File: config.mk
export PLATFORM = ihp-sg13g2
export DESIGN_NAME = dwt53_row_lift
export DESIGN_NICKNAME = d
export VERILOG_FILES = /design/src/rtl/dwt53_row_lift.sv
export SDC_FILE = /design/constraint.sdc
export NUM_CORES = 1
export LEC_CHECK = 0
export ABC_CLOCK_PERIOD_IN_PS = 4800
export BUFFER_PORTS_ARGS = -buffer_cell sg13g2_buf_1
export CORE_MARGIN = 24
export CORE_UTILIZATION = 33
export CTS_CLUSTER_DIAMETER = 100
export CTS_CLUSTER_SIZE = 8
export DETAILED_ROUTE_END_ITERATION = 7
export SLEW_MARGIN = 20
export SYNTH_ARGS = -nofsm -noshare
export SYNTH_HDL_FRONTEND = slang
export SYNTH_SLANG_ARGS = --single-unit
File: constraint.sdc
create_clock -name clk -period 4.8 [get_ports clk]
set_input_delay 0.96 -clock clk [delete_from_list [all_inputs] [get_ports clk]]
set_output_delay 0.96 -clock clk [all_outputs]
set_load 0.05 [all_outputs]
File: src/rtl/dwt53_row_lift.sv
// Two-row horizontal reversible 5/3 lifting DWT with symmetric extension at both line ends.
// Optional DWT_BYPASS_EN adds a per-line bypass input that forwards raw even/odd samples.
module dwt53_row_lift #(
    parameter int IN_W       = 11,
    parameter int COEF_W     = 12,
    parameter int LINE_LEN   = 256,
    parameter int TILE_LINES = 128,
    parameter int SAMPLE_PER = 2
) (
    input  logic                     clk,
    input  logic                     reset,
    input  logic                     en_tile,
    input  logic                     en_line,
`ifdef DWT_BYPASS_EN
    input  logic                     bypass,
`endif
    input  logic signed [IN_W-1:0]   image_in1,
    input  logic signed [IN_W-1:0]   image_in2,
    output logic signed [COEF_W-1:0] coef_l1,
    output logic signed [COEF_W-1:0] coef_h1,
    output logic signed [COEF_W-1:0] coef_l2,
    output logic signed [COEF_W-1:0] coef_h2,
    output logic                     out_valid,
    output logic                     out_last,
    output logic                     tile_done,
    output logic                     line_err
);

    localparam int DW = IN_W + 2;
    localparam int CW = $clog2(LINE_LEN + 1);
    localparam int LW = (TILE_LINES > 1) ? $clog2(TILE_LINES) : 1;
    localparam int PW = (SAMPLE_PER > 1) ? $clog2(SAMPLE_PER) : 1;

    typedef enum logic [1:0] {StIdle, StFill, StRun, StFlush} state_t;

    function automatic logic signed [DW-1:0] high_pass(input logic signed [IN_W-1:0] a,
                                                      input logic signed [IN_W-1:0] b,
                                                      input logic signed [IN_W-1:0] c);
        logic signed [DW-1:0] sum;
        sum = DW'(a) + DW'(c);
        return DW'(b) - (sum >>> 1);
    endfunction

    // One extra bit: two full-scale d values plus rounding need 14 bits.
    function automatic logic signed [DW:0] low_pass(input logic signed [IN_W-1:0] a,
                                                   input logic signed [DW-1:0]   dl,
                                                   input logic signed [DW-1:0]   dr);
        logic signed [DW:0] t;
        t = (DW+1)'(dl) + (DW+1)'(dr) + (DW+1)'(2);
        return (DW+1)'(a) + (t >>> 2);
    endfunction

    state_t            state_q, state_d;
    logic [CW-1:0]     cnt_q, cnt_d;
    logic [PW-1:0]     ph_q, ph_d;
    logic [LW-1:0]     line_cnt_q;
    logic              en_line_q, err_q, err_d;
    logic              rise, in_line, cap, last_smp, fire, byp;
    logic              p_valid_q, p_last_q, p_first_q;
    logic              out_valid_q, out_last_q, tile_q;

    logic signed [IN_W-1:0]   x_in [2];
    logic signed [IN_W-1:0]   he_q [2];
    logic signed [IN_W-1:0]   ho_q [2];
    logic signed [IN_W-1:0]   pa_q [2];
    logic signed [IN_W-1:0]   pb_q [2];
    logic signed [IN_W-1:0]   pc_q [2];
    logic signed [DW-1:0]     dp_q [2];
    logic signed [DW-1:0]     d    [2];
    logic signed [DW:0]       s    [2];
    logic signed [COEF_W-1:0] l_q  [2];
    logic signed [COEF_W-1:0] h_q  [2];

    assign x_in[0] = image_in1;
    assign x_in[1] = image_in2;

`ifdef DWT_BYPASS_EN
    logic byp_q;
    always_ff @(posedge clk or posedge reset) begin
        if (reset) begin
            byp_q <= 1'b0;
        end else if (cap && state_q == StIdle) begin
            byp_q <= bypass;
        end
    end
    assign byp = byp_q;
`else
    assign byp = 1'b0;
`endif

    always_comb begin
        rise     = en_line && !en_line_q;
        in_line  = (state_q == StFill) || (state_q == StRun);
        cap      = en_tile && en_line && (ph_q == '0) && ((state_q == StIdle && rise) || in_line);
        last_smp = (cnt_q == CW'(LINE_LEN - 1));
        // Pair n launches on capture of x[2n+2], the final pair on x[LINE_LEN-1].
        fire     = cap && ((!cnt_q[0] && cnt_q != '0) || last_smp);
    end

    always_comb begin
        state_d = state_q;
        cnt_d   = cnt_q;
        err_d   = err_q;
        ph_d    = '0;
        if (en_tile && en_line) begin
            ph_d = (ph_q == PW'(SAMPLE_PER - 1)) ? '0 : ph_q + PW'(1);
        end
        if (!en_tile) begin
            state_d = StIdle;
            cnt_d   = '0;
        end else begin
            unique case (state_q)
                StIdle: begin
                    if (cap) begin
                        state_d = StFill;
                        cnt_d   = CW'(1);
                    end
                end
                StFill, StRun: begin
                    if (!en_line) begin
                        state_d = StIdle;
                        cnt_d   = '0;
                        err_d   = 1'b1;
                    end else if (cap) begin
                        cnt_d   = cnt_q + CW'(1);
                        state_d = last_smp ? StFlush : StRun;
                    end
                end
                StFlush: begin
                    state_d = StIdle;
                    cnt_d   = '0;
                end
                default: state_d = StIdle;
            endcase
        end
    end

    always_ff @(posedge clk or posedge reset) begin
        if (reset) begin
            state_q   <= StIdle;
            cnt_q     <= '0;
            ph_q      <= '0;
            en_line_q <= 1'b0;
            err_q     <= 1'b0;
            p_valid_q <= 1'b0;
            p_last_q  <= 1'b0;
            p_first_q <= 1'b0;
            for (int r = 0; r < 2; r++) begin
                he_q[r] <= '0;
                ho_q[r] <= '0;
                pa_q[r] <= '0;
                pb_q[r] <= '0;
                pc_q[r] <= '0;
            end
        end else begin
            state_q   <= state_d;
            cnt_q     <= cnt_d;
            ph_q      <= ph_d;
            en_line_q <= en_line;
            err_q     <= err_d;
            p_valid_q <= fire;
            if (fire) begin
                p_last_q  <= last_smp;
                p_first_q <= (cnt_q == CW'(2));
            end
            for (int r = 0; r < 2; r++) begin
                if (cap) begin
                    if (!cnt_q[0]) he_q[r] <= x_in[r];
                    else           ho_q[r] <= x_in[r];
                end
                if (fire) begin
                    pa_q[r] <= he_q[r];
                    pb_q[r] <= last_smp ? x_in[r] : ho_q[r];
                    pc_q[r] <= last_smp ? he_q[r] : x_in[r];
                end
            end
        end
    end

    always_comb begin
        for (int r = 0; r < 2; r++) begin
            d[r] = high_pass(pa_q[r], pb_q[r], pc_q[r]);
            s[r] = low_pass(pa_q[r], p_first_q ? d[r] : dp_q[r], d[r]);
        end
    end

    always_ff @(posedge clk or posedge reset) begin
        if (reset) begin
            out_valid_q <= 1'b0;
            out_last_q  <= 1'b0;
            tile_q      <= 1'b0;
            line_cnt_q  <= '0;
            for (int r = 0; r < 2; r++) begin
                dp_q[r] <= '0;
                l_q[r]  <= '0;
                h_q[r]  <= '0;
            end
        end else begin
            out_valid_q <= p_valid_q;
            out_last_q  <= p_valid_q && p_last_q;
            tile_q      <= p_valid_q && p_last_q && en_tile &&
                           (line_cnt_q == LW'(TILE_LINES - 1));
            if (!en_tile) begin
                line_cnt_q <= '0;
            end else if (p_valid_q && p_last_q) begin
                line_cnt_q <= (line_cnt_q == LW'(TILE_LINES - 1)) ? '0 : line_cnt_q + LW'(1);
            end
            if (p_valid_q) begin
                for (int r = 0; r < 2; r++) begin
                    dp_q[r] <= d[r];
                    l_q[r]  <= byp ? COEF_W'(pa_q[r]) : s[r][COEF_W-1:0];
                    h_q[r]  <= byp ? COEF_W'(pb_q[r]) : d[r][COEF_W-1:0];
                end
            end
        end
    end

    assign coef_l1   = l_q[0];
    assign coef_h1   = h_q[0];
    assign coef_l2   = l_q[1];
    assign coef_h2   = h_q[1];
    assign out_valid = out_valid_q;
    assign out_last  = out_last_q;
    assign tile_done = tile_q;
    assign line_err  = err_q;

endmodule

## After elaboration in Yosys (flattened, before gate mapping)

Index checks and enable logic that the tools add are counted.

- Add/subtract/negate cells: 13
- Eq/ne operators: 9
- Mux-type cells: 22
- Bitwise operators: 3
- Reduce and logical (&&, ||, !) cells: 22

Operators with widths:

| kind | number |
|---|---|
| 11-bit 2-to-1 mux | 4 |
| 9-bit 2-to-1 mux | 4 |
| 13-bit by 12-bit adder with 14-bit output | 2 |
| 14-bit by 3-bit adder with 14-bit output (second input constant) | 2 |
| 9-bit one-hot mux with 3 select lines | 1 |
| 13-bit 2-to-1 mux | 2 |
| 11-bit by 11-bit adder with 12-bit output | 2 |
| 11-bit by 12-bit adder with 12-bit output | 2 |
| 11-bit by 11-bit subtractor with 12-bit output | 2 |
| 7-bit 2-to-1 mux | 3 |
| 1-bit logical AND | 10 |
| 9-bit by 1-bit adder with 9-bit output (second input constant) | 1 |
| 9-bit by 2-bit == test with 1-bit output (second input constant) | 1 |
| 9-bit by 8-bit == test with 1-bit output (second input constant) | 1 |
| 9-bit nonzero test | 1 |
| 2-bit 2-to-1 mux | 4 |
| 7-bit by 1-bit adder with 7-bit output (second input constant) | 1 |
| 7-bit == test (second input constant) | 1 |
| 2-bit one-hot mux with 3 select lines | 1 |
| 2-bit AND reduction | 3 |
| 2-bit == test (second input constant) | 2 |
| 4-bit inequality test (second input constant) | 1 |
| 1-bit logical OR | 3 |
| 1-bit 2-to-1 mux | 3 |
| other kinds (9) | 12 |

- Register bits: 209
- Bits of input ports: 26
- Output and inout bits: 52
- Word-level logic and storage cells: 97

## Logic depth before layout (Yosys ltp)

- Depth after elaboration: 9
- Depth in mapped cells: 31
- Depth with buffers taken out: 20

## Worst setup path before layout

No wires, ideal clock.

- Path kind: reg2reg
- Start: reg pa_q[13] (netlist bit)
- End: reg l_q, in the netlist coef_l1[10]
- Library setup time: 0.122 ns
- Arrival time: 3.381 ns
- Data required time: 4.678 ns
- Slack: 1.296 ns
- Stages on the path, launching flop included: 32
- Buffers on the path: 11
- Clock period less this slack: 3.504 ns
- Path through: dfrbpq_1 buf_4 or2_1 buf_8 and2_1 buf_2 nand2_1 buf_4 a221oi_1 buf_4 nor3_1 nor4_1 nor2_1 buf_4 a221oi_1 buf_4 o21ai_1 xnor2_1 nor2_1 buf_4 a21o_1 buf_4 a221oi_1 or4_1 a21o_1 buf_1 or2_1 nand3_1 buf_2 nand2_1 or4_1 nand4_1

- Word-level cells in the longest chain between the ends: 6

RTL lines:

| what | RTL line | text |
|---|---|---|
| start: declaration | 65 | `logic signed [IN_W-1:0] pa_q [2];` |
| start signal: indexed assignment | 172 | `pa_q[r] <= he_q[r];` |
| 11-bit by 11-bit adder with 12-bit output | 40 | `sum = DW'(a) + DW'(c);` |
| 11-bit by 11-bit subtractor with 12-bit output | 41 | `return DW'(b) - (sum >>> 1);` |
| 13-bit 2-to-1 mux | 183 | `s[r] = low_pass(pa_q[r], p_first_q ? d[r] : dp_q[r], d[r]);` |
| 13-bit by 12-bit adder with 14-bit output | 49 | `t = (DW+1)'(dl) + (DW+1)'(dr) + (DW+1)'(2);` |
| 14-bit by 3-bit adder with 14-bit output | 49 |  |
| 11-bit by 12-bit adder with 12-bit output (*) | 50 | `return (DW+1)'(a) + (t >>> 2);` |
| end signal: indexed assignment | 211 | `l_q[r] <= byp ? COEF_W'(pa_q[r]) : s[r][COEF_W-1:0];` |
| end: declaration | 71 | `logic signed [COEF_W-1:0] l_q [2];` |

Every way passes the cells marked *; elsewhere a longest branch is shown, timed or not.
A chain may end at the register's enable or synchronous reset.

## Worst setup path in the final report

- Start: reg pa_q[11] (netlist bit)
- End: reg l_q, in the netlist coef_l1[10]

Same word-level chain as after synthesis.

==> metrics.txt <==
status finished, violations left; failing checks max-fanout violations; CTS clk-pin slew, worst paths 0.02 ns; mux cell area share after synthesis 7.71%; vias in the first global route 12600; Fill cells 5156; clock latency on the worst-skew pair 0.30 ns; fin crit share 89.2%; initial antenna violation count 0; io pins 78; crit path cell chain nand2_2 -> o21ai_1 -> buf_1 -> nand2_1 -> a221oi_1 -> buf_2 -> nor3_1 -> nor4_1 -> nor2_1 -> a221oi_1 -> o21ai_1 -> xnor2_1 -> nor2_1 -> a21o_1 -> a22oi_1 -> nor4_2 -> mux2_1 -> xnor2_1 -> and2_1 -> a21oi_1 -> or4_1 -> nand4_1; synthesized area 26800 µm²; first-pass GRT wire length 79.7 mm; Final Non-Filler Cells 1959; detailed-router iteration count before antenna repair 5; number of remaining DRC errors 0; share of layout cells above drive strength 1 3.47%; CP required 4.98 ns; Synth area leaders dfrbpq_1, mux2_1, xnor2_1, o21ai_1, buf_1; Worst Skew 0.0100 ns; leading area contributor after synthesis dfrbpq_1; Seq/Total Area, Yosys 33.8%; Die X 333 µm; count leader, synth dfrbpq_1; WL Metal2 26.0 mm; placer congestion estimate 0.491; Die H 333 µm; Total Routing Usage GR 5.87%; Cell variety after synth 37; largest family of logic cells by synthesized area simple AND/OR/NAND/NOR gates; Post-Route WL 50.3 mm; predominant post-synthesis flop cell dfrbpq_1; CP arrival 4.46 ns; Warnings, synthesis 1; Setup CP Type reg -> reg; final setup margin 0.518 ns; Inst Count DP 1898; max-fanout violation count 1; top-area cell type share of the netlist area 33.8%; post-synthesis compound-gate area fraction 16.8%; Worst-Margin Slew 0.768 ns; Max-slew headroom 69.4%; unrepaired setup endpoints after global routing no; n_diodes 0; Mapped Nets 1948; fin util 35.9%; Antenna Nets Post-Route 0; synth cell count leaders dfrbpq_1, buf_1, o21ai_1, nor2_1, nand2_1; CTS sink count 185; Core Area 79800 µm²; Synth Register Bits 185; Hold Path Class reg -> reg; htree depth 5; setup TNS 0 ns; die area 111000 µm²; # Taps 0; Final Setup Violations 0; CP endpoint kind register; dpl ws 0.418 ns; final critical-path required period 4.28 ns; number of nets in the layout 1980; vias 13000; area grow syn2layout 6.64%; PortBufs 77; maximum clock path buffer count 3; Achievable Freq 0.234 GHz; initial DRC count 740; Final Hold Vio Count 0; slowest stage delay, CP 0.29 ns; Slew Viols, Final 0; crit path launch type register; Root Driver buf_16; clock buffer count from CTS 49; vias per inst 6.65; # rows 74; Metal3 WL post-DR 22.7 mm; Remaining Overflow, GRT 0; Detailed Place HPWL 40.0 mm; Max-cap violations 0; post-synthesis simple-gate area fraction 23.9%; highest net fanout along the worst path 8; Routed WL per cell 25.7 µm; flop2flop setup slack 0.52 ns; slowest CP cell a221oi_1; XOR/XNOR Fraction of Synth Area 8.76%; Avg Cell Area, Syn 14.0 µm²; initial core utilization 33.7%; Syn Inst Count 1922; DR WL Metal4 1.66 mm; pin count of the biggest net entering global routing 17; TritonCTS clock tree built
state kept, by name (all words and copies together), names as in the netlist, 2 cells and up:
name and flops:
dp_q 24, he_q 22, ho_q 22, pa_q 22, pb_q 22, pc_q 22
coef_l1 12, coef_l2 12, cnt_q 9, line_cnt_q 7, state_q 2
path summary, 6_finish.rpt:
kind,endpoint,startpoint,depth (start not counted)
max in group asynchronous,coef_l2[11],reset,6
worst min-delay path,ph_q,ph_q,1
worst max register to register,coef_l1[10],pa_q[11],22
worst min register to register,ph_q,ph_q,1
worst max-delay path,coef_l1[10],pa_q[11],22
min in group asynchronous,cnt_q[7],reset,2
layer usage:
layer	vias up	track usage, %	share of wire [%]
Metal2	5890	14.2	52
Metal3	359	9.65	45
Metal4	9	0.0988	3.3
Metal5	-	0	0.099
Metal1	6779	-	-
layout make-up:
cell class / instances / area, µm² / share of cell area [%]
timing repair buffer: 222 / 1610 / 5.63
clock inverter: 7 / 38.1 / 0.133
clock buffer: 49 / 2220 / 7.76
multi-input combinational: 1431 / 15300 / 53.6
inverter: 65 / 356 / 1.24
sequential: 185 / 9060 / 31.7
cell usage in the layout, fill, tap and decap left out, types with 28 or more instances in the layout:
cell type and count:
buf_1 221, dfrbpq_1 185, o21ai_1 173, nor2_1 163, nand2_1 145, a21oi_1 134
xnor2_1 122, mux2_1 114, and2_1 79, inv_1 71, nand3_1 69, nor3_1 61
a21o_1 51, buf_16 49, a221oi_1 47, xor2_1 40, nand2b_1 30, a22oi_1 28
through the flow:
| stage | hold slack, ns | cell area [µm²] |
|---|---|---|
| 2_1_floorplan | 0.191 | 26800 |
| 3_3_place_gp | 0.268 | 26300 |
| 3_5_place_dp | 0.270 | 26300 |
| 4_1_cts | 0.280 | 28600 |
| 5_1_grt | 0.296 | 28600 |
| 6_report | 0.280 | 28600 |
worst max-delay path: cells and delay by family, from the launching register on:
kind / cells / cell delay [ns]
DFF: 1 / 0.25
xor gates and xnor gates: 2 / 0.47
muxes: 1 / 0.16
buffers and inverters: 2 / 0.32
and+or+nand+nor: 10 / 1.59
AOI/OAI and AO/OA: 7 / 1.36
timing repair:
item | in CTS | in global routing
setup buffers | 0 | 5
setup endpoints to repair | 0 | 3
gates resized for setup | 0 | 0
endpoints found under the hold margin | 0 | 0
hold buffers | 0 | 0
cells by family (layout without fill, tap and decap cells):
family | count (synthesis) | in the layout
and+or+nand+nor | 716 | 716
AOI/OAI and AO/OA | 439 | 439
buffers and inverters | 306 | 343
DFF | 185 | 185
xor gates and xnor gates | 162 | 162
muxes | 114 | 114
Power is left out: the tool's default activity adds up to more than one toggle a clock period on the data nets, which glitch-free logic cannot reach.
